## src/rtl/instruction_fetch.sv

```systemverilog
// instruction_fetch
// -----------------
// Instruction fetch stage of a five-stage pipeline. The stage owns the
// program counter, talks to instruction memory, and feeds the IF/ID
// pipeline register.
//
// Three states:
//   BOOT  - one quiet cycle after reset with no memory request.
//   FETCH - requests the word at PC. When memory answers, the word goes
//           straight through to the IF/ID register with no added latency.
//   HOLD  - IF/ID is stalled and the fetched word has been captured
//           locally. The word is re-presented until the stall releases.
//
// Branch and jump redirects come from ID. They flush IF/ID in the same
// cycle and load the new PC with the low two bits cleared. A redirect
// outranks a stall and a pending memory answer. A taken branch outranks
// a jump.
//
// Parameters
//   RESET_VECTOR                 PC value loaded while RESET is low.
// Ports
//   CLOCK                        rising-edge system clock
//   RESET                        asynchronous, active-low reset
//   STALL                        hazard-unit stall of IF/ID
//   BranchTaken, BranchTarget    branch redirect from ID
//   Jump, JumpTarget             jump redirect from ID
//   IMemReady, IMemData          instruction memory response
//   IMemRequest, IMemAddress     instruction memory request (address = PC)
//   Instruction_OUT              instruction to IF/ID (0 = bubble)
//   InstructionAddressPlus4_OUT  PC+4 of the presented instruction
//   FetchValid                   Instruction_OUT is a real instruction
//   FetchStall                   waiting on instruction memory
//   FlushIFID                    flush request to IF/ID on redirect
//   FetchCount                   instructions accepted by IF/ID
module instruction_fetch #(
  parameter logic [31:0] RESET_VECTOR = 32'h00000000
) (
  input  logic        CLOCK,
  input  logic        RESET,
  input  logic        STALL,
  input  logic        BranchTaken,
  input  logic [31:0] BranchTarget,
  input  logic        Jump,
  input  logic [31:0] JumpTarget,
  input  logic        IMemReady,
  input  logic [31:0] IMemData,
  output logic        IMemRequest,
  output logic [31:0] IMemAddress,
  output logic [31:0] Instruction_OUT,
  output logic [31:0] InstructionAddressPlus4_OUT,
  output logic        FetchValid,
  output logic        FetchStall,
  output logic        FlushIFID,
  output logic [31:0] FetchCount
);

  typedef enum logic [1:0] {
    BOOT  = 2'd0,
    FETCH = 2'd1,
    HOLD  = 2'd2
  } fetch_state_t;

  fetch_state_t state, state_next;

  logic [31:0] pc, pc_next;
  logic [31:0] hold_reg, hold_reg_next;
  logic [31:0] fetch_count, fetch_count_next;

  logic [31:0] pc_plus4;
  logic        redirect;
  logic [31:0] redirect_target;

  // PC+4 wraps naturally in 32 bits, so 32'hFFFFFFFC + 4 gives 0.
  assign pc_plus4 = pc + 32'd4;

  // BOOT ignores redirects. ID has nothing valid yet, so any redirect
  // seen there is left over from before reset.
  assign redirect = (state != BOOT) && (BranchTaken || Jump);

  // Branch beats jump. The target is forced to word alignment.
  assign redirect_target = BranchTaken ? {BranchTarget[31:2], 2'b00}
                                       : {JumpTarget[31:2], 2'b00};

  assign IMemAddress = pc;
  assign FetchCount  = fetch_count;

  // State and datapath registers. Reset is asynchronous, so a reset in
  // the middle of FETCH or HOLD drops the in-flight word immediately and
  // leaves nothing that could still be counted.
  always_ff @(posedge CLOCK or negedge RESET) begin
    if (!RESET) begin
      state       <= BOOT;
      pc          <= RESET_VECTOR;
      hold_reg    <= 32'd0;
      fetch_count <= 32'd0;
    end else begin
      state       <= state_next;
      pc          <= pc_next;
      hold_reg    <= hold_reg_next;
      fetch_count <= fetch_count_next;
    end
  end

  // Next-state and output decode. Every output defaults to an idle,
  // bubble-carrying value. Each state then overrides only what it
  // actually drives, so FlushIFID and FetchStall stay low except in
  // their own cases.
  always_comb begin
    state_next                  = state;
    pc_next                     = pc;
    hold_reg_next               = hold_reg;
    fetch_count_next            = fetch_count;
    IMemRequest                 = 1'b0;
    Instruction_OUT             = 32'd0;
    InstructionAddressPlus4_OUT = 32'd0;
    FetchValid                  = 1'b0;
    FetchStall                  = 1'b0;
    FlushIFID                   = 1'b0;

    unique case (state)
      BOOT: begin
        state_next = FETCH;
      end

      FETCH: begin
        IMemRequest = 1'b1;
        if (redirect) begin
          // A redirect discards whatever memory returns this cycle. It
          // also wins over a stall, because the word in IF/ID is on the
          // wrong path anyway.
          FlushIFID     = 1'b1;
          pc_next       = redirect_target;
          hold_reg_next = 32'd0;
          state_next    = FETCH;
        end else if (!IMemReady) begin
          FetchStall = 1'b1;
        end else begin
          Instruction_OUT             = IMemData;
          InstructionAddressPlus4_OUT = pc_plus4;
          FetchValid                  = 1'b1;
          if (STALL) begin
            // IF/ID cannot take the word this cycle. Keep it locally so
            // memory does not have to be asked again.
            hold_reg_next = IMemData;
            state_next    = HOLD;
          end else begin
            pc_next          = pc_plus4;
            fetch_count_next = fetch_count + 32'd1;
          end
        end
      end

      HOLD: begin
        if (redirect) begin
          FlushIFID     = 1'b1;
          pc_next       = redirect_target;
          hold_reg_next = 32'd0;
          state_next    = FETCH;
        end else begin
          Instruction_OUT             = hold_reg;
          InstructionAddressPlus4_OUT = pc_plus4;
          FetchValid                  = 1'b1;
          if (!STALL) begin
            pc_next          = pc_plus4;
            fetch_count_next = fetch_count + 32'd1;
            state_next       = FETCH;
          end
        end
      end

      default: begin
        state_next = BOOT;
      end
    endcase
  end

endmodule

```

## config.mk

```make
export PLATFORM = ihp-sg13g2
export DESIGN_NAME = instruction_fetch
export DESIGN_NICKNAME = d
export VERILOG_FILES = /design/src/rtl/instruction_fetch.sv
export SDC_FILE = /design/constraint.sdc
export NUM_CORES = 1
export LEC_CHECK = 0
export BUFFER_PORTS_ARGS = -buffer_cell sg13g2_buf_1
export CORE_MARGIN = 20
export CORE_UTILIZATION = 52
export CTS_CLUSTER_DIAMETER = 60
export DETAILED_ROUTE_END_ITERATION = 8
export GPL_ROUTABILITY_DRIVEN = 0
export HOLD_SLACK_MARGIN = 0.08
export PLACE_DENSITY = 0.84
export SLEW_MARGIN = 5
export SYNTH_ARGS = -nofsm -noshare
export SYNTH_HDL_FRONTEND = slang
export SYNTH_SLANG_ARGS = --single-unit
```

## constraint.sdc

```tcl
create_clock -name CLOCK -period 1.6 [get_ports CLOCK]
set_input_delay 0.32 -clock CLOCK [delete_from_list [all_inputs] [get_ports CLOCK]]
set_output_delay 0.32 -clock CLOCK [all_outputs]
set_load 0.05 [all_outputs]
```

==> metrics.txt, run 1 <==
family with the most delay on the worst path=buffers and inverters; post-synth top area share=0.439; Setup-failing EPs final=26; Worst-path clk slew=0.03 ns; Starting DRT DRC Count=623; Cell Chain, Critical Path=buf_1, nand3_1, nor4_2, buf_4, nand3_1, buf_1, buf_1, buf_1, buf_1, buf_1, buf_2, buf_1, buf_1, buf_1, mux2_1, a221oi_1; initial antenna violation count=0; crit end category=register; max_cap viols=0; H-tree depth=4; NetSw=2.10 mW; clk buf depth=2; Clock Skew=0.00941 ns; Residual DRC=0; Top FF cell, synth=dfrbpq_1; CP Launch Type=register; Period minus WS final=2.02 ns; TritonCTS clock tree=done; register area share after synthesis=0.439; ranking of synthesized cells by area=dfrbpq_1 44%, a22oi_1 7.6%, xnor2_1 5.7%, inv_1 4.7%, nor2_1 4.1%; cell mode on critical path=buf_1; Tcrit/Tclk final=1.26; routed vias=6,986; CP peak stage delay=0.22 ns; fin nets=1,220; violated checks=max-fanout violations, negative setup slack; switching fraction of total power=0.266; Die ar.=0.0337 mm2; hold buffers post-CTS=0; GR Util All Layers=0.116; row cnt=37; Worst slew margin=0.836; RSZ-0062 raised after global routing=true; share of post-route cells with drive strength above 1=0.204; total power=7.89 mW; fin. max-slew vios=0; root buf cell=buf_8; Num CTS Buffers=17; Fin. Hold Viols=0; Logic pwr share=0.239; CP Class=register to register; Starting Density=0.535; # placed instances=999; final std cells w/o fill=1,131; WP buf/inv=11; Fmax=495 MHz; grt ovf=0; worst slew pin tran=0.412 ns; fin util=0.814; Layout area overhead=52.1%; First-pass DRT Iterations=5; max-fanout violation count=1; Hold WS=0.234 ns; sequential power share=0.464; Post-DRT Antenna Nets=0; drt wl/cell=29.3 um; Syn Std Cell Area=0.0107 mm2; Lkg Pwr=408 nW; Synth Instances=714; Worst-Skew Late Latency=0.29 ns; Synth area leader=dfrbpq_1; dpl hpwl=22,500 um; Ports=234; Post-synth top cells=96 x dfrbpq_1, 92 x inv_1, 75 x a22oi_1; antenna fix cells=0; chip width=184 um; tapcell count=0; core area=0.0200 mm2; clock sink count=96; PD cells=484 mW/mm2; status=finished with violations; PnR worst setup slack=-0.419 ns; Worst EP required=1.73 ns; FF+latch count, synth=96; Via density=6.18; cell-internal power=5.79 mW; distinct cell type count after synthesis=35; total wire length=33,100 um; # port buffers=225; synth warn=1; Worst VDD drop=22.9 mV; global-route wire length before repair=44,900 um; Syn Area/Cell=15.0 um2; min-delay worst type=input port to register; vias in the first global route=6,342; die height=184 um; Worst EP arrival=2.15 ns; top-count cell post-synth=dfrbpq_1; largest net degree at the start of global routing=17; slowest cell on the critical path=dfrbpq_2; worst-path maximum fanout=8; Clk pwr share=0.297
## power by group through the flow
stage / logic [mW] / clock network [mW] / registers, mW
6_report: 1.88 / 2.34 / 3.66
5_1_grt: 1.99 / 2.46 / 3.68
4_1_cts: 1.71 / 2.36 / 3.66
3_5_place_dp: 1.62 / 0 / 3.71
3_3_place_gp: 1.60 / 0 / 3.70
2_1_floorplan: 0.748 / 0 / 4.03
## worst paths after layout
| check | from | cells past startpoint | endpoint | slack (ns) |
|---|---|---|---|---|
| min in group asynchronous | RESET | 2 | IMemAddress[14] | 0.53 |
| min | IMemData[12] | 3 | hold_reg[12] | 0.23 |
| min reg2reg | FetchCount[31] | 1 | FetchCount[31] | 0.29 |
| max reg2reg | IMemAddress[7] | 16 | IMemAddress[18] | -0.42 |
| max in group asynchronous | RESET | 3 | hold_reg[18] | 0.71 |
| max | IMemAddress[7] | 16 | IMemAddress[18] | -0.42 |
## cell type report
cell class | instances | area [um2]
fill | 703 | 3720
tie | 4 | 29.0
clock buffer | 32 | 858
sequential | 96 | 4750
inverter | 92 | 506
multi-input combinational | 460 | 5160
timing repair buffer | 447 | 4990
## worst reg2reg max path, delay by kind of cell (launching register included)
kind	cells	stage delay, ns
buf+inv	11	0.94
simple gates	3	0.47
compound gates	1	0.12
flops	1	0.22
mux	1	0.13
## cell families after synthesis
group | after synthesis | synth area share
AOI/OAI and AO/OA | 145 | 0.142
and+or+nand+nor | 236 | 0.207
DFF | 96 | 0.439
muxes | 17 | 0.0290
other | 1 | 0.000678
xor gates and xnor gates | 62 | 0.0840
buffers and inverters | 157 | 0.0990
## placed cells by master, fill, tap and decap left out, types with 4 or more instances in the layout
master	instances
inv_1	89
nor2_1	27
dfrbpq_1	71
and3_1	9
a21oi_1	12
buf_1	335
a221oi_1	7
buf_2	24
tielo	4
dfrbpq_2	25
and2_1	5
nand2_2	4
a21o_1	8
xor2_1	20
nand4_1	29
a22oi_1	75
nor3_1	9
nor2_2	35
buf_8	89
mux2_1	16
xnor2_1	42
nor3_2	4
nand2b_1	14
nor4_1	6
o21ai_1	43
nand2_1	29
nor2b_1	7
buf_4	10
nand3_1	32
buf_16	21
nor4_2	11
## per-layer routing
metal	up-vias	global-route usage	wire length, um
Metal1	3343	-	-
Metal3	441	0.175	13500
Metal2	3191	0.301	16700
Metal4	11	0.00375	2870
Metal5	-	0	84
## stage by stage
step           setup TNS (ns)  worst slack [ns]  area (um2)
2_1_floorplan          -0.481            -0.105       10900
3_3_place_gp            -1.26           -0.0531       14100
3_5_place_dp            -1.46           -0.0715       14100
4_1_cts                 -3.68            -0.231       15600
5_1_grt                -11.74            -0.534       16300
6_report                -7.28            -0.419       16300
## timing repair
item / 4_1_cts / 5_1_grt
pin swaps: 38 / 53
gates resized for setup: 29 / 54
hold endpoints to repair: 0 / 0
endpoints found under the setup margin: 63 / 120
setup buffers: 84 / 44
Note: power is estimated with default switching activity, not from simulation.
==> run 2: changes to the inputs <==
ABC_AREA = 1   (was not set)
==> run 2 against run 1 <==
  * The run still ends with max-fanout violations, negative setup slack unresolved
  * Worst hold slack gained 0.057 ns
  * Clock skew shrank 0.0037 ns
  * Sequential cell count is the same
  * Fmax shrank 28%
  * Critical path type is now register to output pin
  * Critical endpoint is now InstructionAddressPlus4_OUT[27]
  * Largest cell class unchanged
==> metrics.txt, run 2 <==
Syn Area/Cell=13.4 um2 (-11%); PD cells=559 mW/mm2 (+15%); violated checks=max-fanout violations, negative setup slack; Period minus WS final=2.81 ns (+0.787 ns); ranking of synthesized cells by area=dfrbpq_1 44%, o21ai_1 12%, nand2_1 7.7%, a21oi_1 5.5%, nand3_1 4.9%; most common cell after layout, fill and taps aside=buf_1; register area share after synthesis=0.436 (-0.00329); cell mode on critical path=nor3_2; Worst-Skew Late Latency=0.29 ns (about the same); clock sink count=96 (unchanged); initial antenna violation count=0 (unchanged); H-tree depth=4 (unchanged); drt wl/cell=27.2 um (-6.9%); fin nets=1,362 (+12%); largest net degree at the start of global routing=17 (unchanged); global-route wire length before repair=50,800 um (+13%); Cell Chain, Critical Path=nand2_2, nor3_2, nand4_1, nor3_2, nand4_1, nor3_2, nand4_1, buf_2, nor3_2, nand4_1, nor3_2, buf_1, xor2_1, and2_2, buf_8; status=finished with violations; Die ar.=0.0339 mm2 (+0.57%); vias in the first global route=7,141 (+13%); Worst-path clk slew=0.03 ns (about the same); tapcell count=0 (unchanged); max_cap viols=0 (unchanged); Syn Std Cell Area=0.0108 mm2 (+0.73%); Starting Density=0.537 (+0.00210); Starting DRT DRC Count=619 (-0.64%); Residual DRC=0 (unchanged); Top FF cell, synth=dfrbpq_1; family with the most delay on the worst path=simple AND/OR/NAND/NOR gates; Synth area leader=dfrbpq_1; Post-synth top cells=147 x o21ai_1, 114 x nand2_1, 96 x dfrbpq_1; CP Launch Type=register; Post-DRT Antenna Nets=0 (unchanged); hold buffers post-CTS=0 (unchanged); Worst EP required=1.28 ns (-0.45 ns); CP Class=register to output pin; slowest cell on the critical path=dfrbpq_2; crit end category=output pin; RSZ-0062 raised after global routing=true; clk buf depth=2 (unchanged); TritonCTS clock tree=done; row cnt=37 (unchanged); total wire length=34,600 um (+4.6%); grt ovf=0 (unchanged); distinct cell type count after synthesis=25 (-29%); FF+latch count, synth=96 (unchanged); top-count cell post-synth=o21ai_1; Setup-failing EPs final=95 (+270%); Num CTS Buffers=17 (unchanged); chip width=184 um (+0.29%); max-fanout violation count=1 (unchanged); Synth Instances=806 (+13%); Fin. Hold Viols=0 (unchanged); Tcrit/Tclk final=1.75 (+0.492); core area=0.0201 mm2 (+0.34%); Worst VDD drop=15.3 mV (-33%); Layout area overhead=58.2%; Clock Skew=0.00571 ns (-0.00370 ns); Worst slew margin=0.872 (+0.0362); min-delay worst type=register to register; First-pass DRT Iterations=5 (unchanged); fin util=0.850 (+0.0361); CP peak stage delay=0.19 ns (-0.03 ns); WP buf/inv=3 (-8); root buf cell=buf_8; post-synth top area share=0.436 (-0.00329); routed vias=7,602 (+8.8%); GR Util All Layers=0.132 (+0.0156); antenna fix cells=0 (unchanged); Ports=234 (unchanged); share of post-route cells with drive strength above 1=0.245 (+0.0406); Lkg Pwr=374 nW (-8.4%); worst-path maximum fanout=3 (-5); fin. max-slew vios=0 (unchanged); PnR worst setup slack=-1.21 ns (-0.787 ns); commonest cells after routing, fill and taps aside=354 x buf_1, 147 x o21ai_1, 85 x dfrbpq_1, 85 x buf_8, 80 x inv_1; Fmax=356 MHz (-28%); dpl hpwl=24,300 um (+8.0%); Via density=5.99 (-3.1%); # port buffers=225 (unchanged); Worst EP arrival=2.49 ns (+0.34 ns); worst slew pin tran=0.321 ns (-0.0906 ns); Post-Place Worst Slack=-0.745 ns (-0.674 ns); synth warn=1 (unchanged); die height=184 um (+0.29%)
## run 2: logic make-up after synthesis
group,after synthesis,share of synthesized area
xor+xnor,43,0.0579
buf+inv,141,0.0821
simple gates,311,0.243
compound gates,213,0.179
flops,96,0.436
mux,1,0.00168
other cells,1,0.000673
## run 2: final cells by class
type | count | area [um2]
Timing Repair Buffer | 482 | 5290
Fill cell | 675 | 3000
Sequential cell | 96 | 4720
Inverter | 91 | 537
Multi-Input combinational cell | 568 | 5650
Clock buffer | 29 | 836
Tie cell | 4 | 29.0
## run 2: routing by layer
layer,GRT usage,up-vias,wire length (um)
Metal5,0,-,51
Metal4,0.0134,13,2960
Metal3,0.192,449,14300
Metal2,0.341,3509,17300
Metal1,-,3631,-
## run 2: worst paths after layout
kind / start / to / slack, ns / cells after the start
min reg2reg: FetchCount[25] / FetchCount[25] / 0.29 / 1
max: IMemAddress[3] / InstructionAddressPlus4_OUT[27] / -1.21 / 15
max in group asynchronous: RESET / FetchCount[22] / 0.84 / 3
max reg2reg: IMemAddress[3] / IMemAddress[29] / -1.17 / 25
min in group asynchronous: RESET / hold_reg[13] / 0.37 / 1
min: FetchCount[25] / FetchCount[25] / 0.29 / 1
## run 2: what timing repair did
| item | CTS | global route |
|---|---|---|
| pin swaps | 26 | 48 |
| setup buffers | 86 | 53 |
| endpoints found under the setup margin | 93 | 108 |
| gates cloned | 0 | 0 |
| gates resized for setup | 93 | 70 |
## run 2: worst reg2reg max path, stage delays in order (launching register included)
cell and delay (ns):
dfrbpq_2 0.19, nand2_2 0.07, nor3_2 0.10, nand4_1 0.18
nor3_2 0.14, nand4_1 0.19, nor3_2 0.14, nand4_1 0.12
buf_2 0.11, nor3_2 0.10, nand4_1 0.19, nor3_2 0.18
buf_8 0.13, nand3_1 0.08, buf_1 0.09, buf_2 0.07
buf_1 0.06, buf_1 0.06, buf_1 0.07, buf_1 0.07
buf_1 0.07, buf_2 0.07, buf_1 0.06, nand3_1 0.04
nand2_2 0.06, nand2_2 0.03
## run 2: stage by stage
stage                     power, mW  std cells  area, um2  hold WS [ns]  TNS [ns]
after global routing           9.90       1270      17100         0.296    -43.53
after floorplan                5.82        809      11000         0.296    -26.66
after detailed placement       6.90       1175      14900         0.283    -18.96
final                          9.54       1270      17100         0.291    -33.96
after CTS                      9.37       1272      16700         0.274    -26.40
after global placement         6.81       1174      14900         0.280    -13.52
## run 2: power by group
group          internal, mW  switching (mW)  total, mW
Combinational         0.992            2.06       3.05
Clock                  1.58           0.766       2.35
Sequential             3.93           0.217       4.14
Total                  6.50            3.04       9.54
==> run 3: changes to the inputs <==
clock period = 2.6 ns   (was 1.6 ns; I/O delays follow)
==> run 3 against run 2 <==
  * The flow still finishes with violations (max-fanout violations, negative setup slack)
  * Sequential share of layout area rose by 4.5 points
  * Clock-buffer cell count up 3
  * Register-to-register slack improved by 0.92 ns
  * Critical endpoint is now InstructionAddressPlus4_OUT[28]
==> metrics.txt, run 3 (synthesis results as in run 2) <==
status=finished with violations; violated checks=max-fanout violations, negative setup slack; Period minus WS final=2.94 ns; Ports=234 (unchanged); TritonCTS clock tree=done; FF-to-FF End=IMemAddress[30]; antenna fix cells=0 (unchanged); grt ovf=0 (unchanged); hold path depth=1 (unchanged); clk buf depth=2 (unchanged); Critical Path Source=IMemAddress[3]; vias in the first global route=6,245 (-13%); cell mode on critical path=nor3_2; core area=0.0201 mm2 (unchanged); CP peak stage delay=0.19 ns (about the same); commonest cells after routing, fill and taps aside=315 x buf_1, 147 x o21ai_1, 114 x nand2_1, 92 x dfrbpq_1, 89 x inv_1; Num CTS Buffers=17 (unchanged); Setup-failing EPs final=11 (-88%); H-tree depth=4 (unchanged); Worst EP required=2.08 ns (+0.80 ns); Fin. Hold Viols=0 (unchanged); worst reg2reg path depth=27 (+8.0%); clock sink count=96 (unchanged); hold buffers post-CTS=0 (unchanged); Worst slew margin=0.857 (-0.0147); CP Class=register to output pin; Clock Skew=0.00643 ns (+0.000728 ns); Worst EP arrival=2.42 ns (-0.07 ns); Worst-Skew Late Latency=0.29 ns (about the same); CP Launch Type=register; Layout area overhead=35.9%; PD cells=375 mW/mm2 (-33%); routed vias=6,391 (-16%); largest net degree at the start of global routing=17 (unchanged); number of cells on the critical path=16 (+1); most common cell after layout, fill and taps aside=buf_1; worst slew pin tran=0.358 ns (+0.0367 ns); routed length on Metal3=11,100 um (-22%); worst-path maximum fanout=7 (+4); Post-Place Worst Slack=-0.0304 ns (+0.715 ns); Worst-path clk slew=0.03 ns (about the same); Lkg Pwr=452 nW (+21%); slowest cell on the critical path=dfrbpq_2; Post-DRT Antenna Nets=0 (unchanged); die height=184 um (unchanged); min-delay worst type=register to register; Tcrit/Tclk final=1.13; global-route wire length before repair=41,700 um (-18%); max_cap viols=0 (unchanged); family with the most delay on the worst path=simple AND/OR/NAND/NOR gates; wire length on Metal4=1060 um (-64%); crit end category=output pin; PnR worst setup slack=-0.336 ns (+0.871 ns); row cnt=37 (unchanged); Hold EP=FetchCount[2]; Die ar.=0.0339 mm2 (unchanged); fill cell count=931 (+38%); share of post-route cells with drive strength above 1=0.0960 (-0.149); Hold Crit Start=FetchCount[2]; RR Startpoint=IMemAddress[3]; fin. max-slew vios=0 (unchanged); WP buf/inv=4 (+1); Fmax=341 MHz; total wire length=27,200 um (-21%); RSZ-0062 raised after global routing=true; root buf cell=buf_8; dpl hpwl=21,900 um (-9.7%); max-fanout violation count=1 (unchanged); fin util=0.730 (-0.120); Worst VDD drop=8.81 mV (-42%); First-pass DRT Iterations=5 (unchanged); GR Util All Layers=0.107 (-0.0245); chip width=184 um (unchanged); Starting DRT DRC Count=400 (-35%); Residual DRC=0 (unchanged); # port buffers=225 (unchanged); tapcell count=0 (unchanged); Via density=5.58 (-6.8%); initial antenna violation count=0 (unchanged); WL Metal2=15,000 um (-13%); Cell Chain, Critical Path=nand2_2, nor3_2, nand4_1, buf_2, nor3_2, nand4_1, nor3_2, nand4_1, nor3_2, nand4_1, nor3_2, buf_8, buf_8, nand3_1, a21oi_2, buf_8; fin nets=1,235 (-9.3%); reg2reg setup slack=-0.25 ns (+0.92 ns); drt wl/cell=23.7 um (-13%); Starting Density=0.537 (unchanged)
## run 3: cell types whose count changed in the layout (fill, tap and decap cells not counted), sizes merged
cell,change
buf,-124
## run 3: worst max path at each step
stage | to | slack [ns]
after detailed placement | InstructionAddressPlus4_OUT[30] | -0.03
after CTS | InstructionAddressPlus4_OUT[30] | -0.34
after global routing | InstructionAddressPlus4_OUT[28] | -0.53
after global placement | InstructionAddressPlus4_OUT[30] | 0.04
final | InstructionAddressPlus4_OUT[28] | -0.34
after floorplan | InstructionAddressPlus4_OUT[28] | -0.42
## run 3: layout make-up
class | instances | area (um2) | area share
clock buffers | 32 | 858 | 0.0585
inverters | 91 | 503 | 0.0343
multi-input cells | 568 | 5240 | 0.357
flip-flops and latches | 96 | 4710 | 0.321
tie cells | 4 | 29.0 | 0.00198
repair buffers | 355 | 3320 | 0.226
## run 3: repair_timing
| action | 4_1_cts | 5_1_grt |
|---|---|---|
| resized for setup | 1 | 15 |
| setup buffers | 23 | 16 |
| pin swaps | 11 | 15 |
| endpoints found under the setup margin | 12 | 16 |
## run 3: report_power, final
part / switching (mW) / internal, mW / total, mW
sequential: 0.156 / 2.41 / 2.57
combinational: 1.07 / 0.426 / 1.49
clock: 0.455 / 0.985 / 1.44
total: 1.68 / 3.82 / 5.50
## run 3: stage by stage
step           TNS [ns]  hold slack [ns]  cells  total power [mW]  area [um2]
2_1_floorplan     -2.70            0.296    809              3.55       10900
3_3_place_gp          0            0.282   1078              3.99       13500
3_5_place_dp     -0.109            0.287   1078              4.03       13500
4_1_cts           -2.65            0.296   1133              5.50       14500
5_1_grt           -4.42            0.313   1146              5.73       14700
6_report          -2.28            0.292   1146              5.50       14700
## run 3: metal layers
metal	global-route usage	vias to the layer above	share of wire
Metal1	-	3374	-
Metal2	0.283	2865	0.55
Metal3	0.156	152	0.41
Metal4	0.00576	0	0.039
Metal5	0	-	0
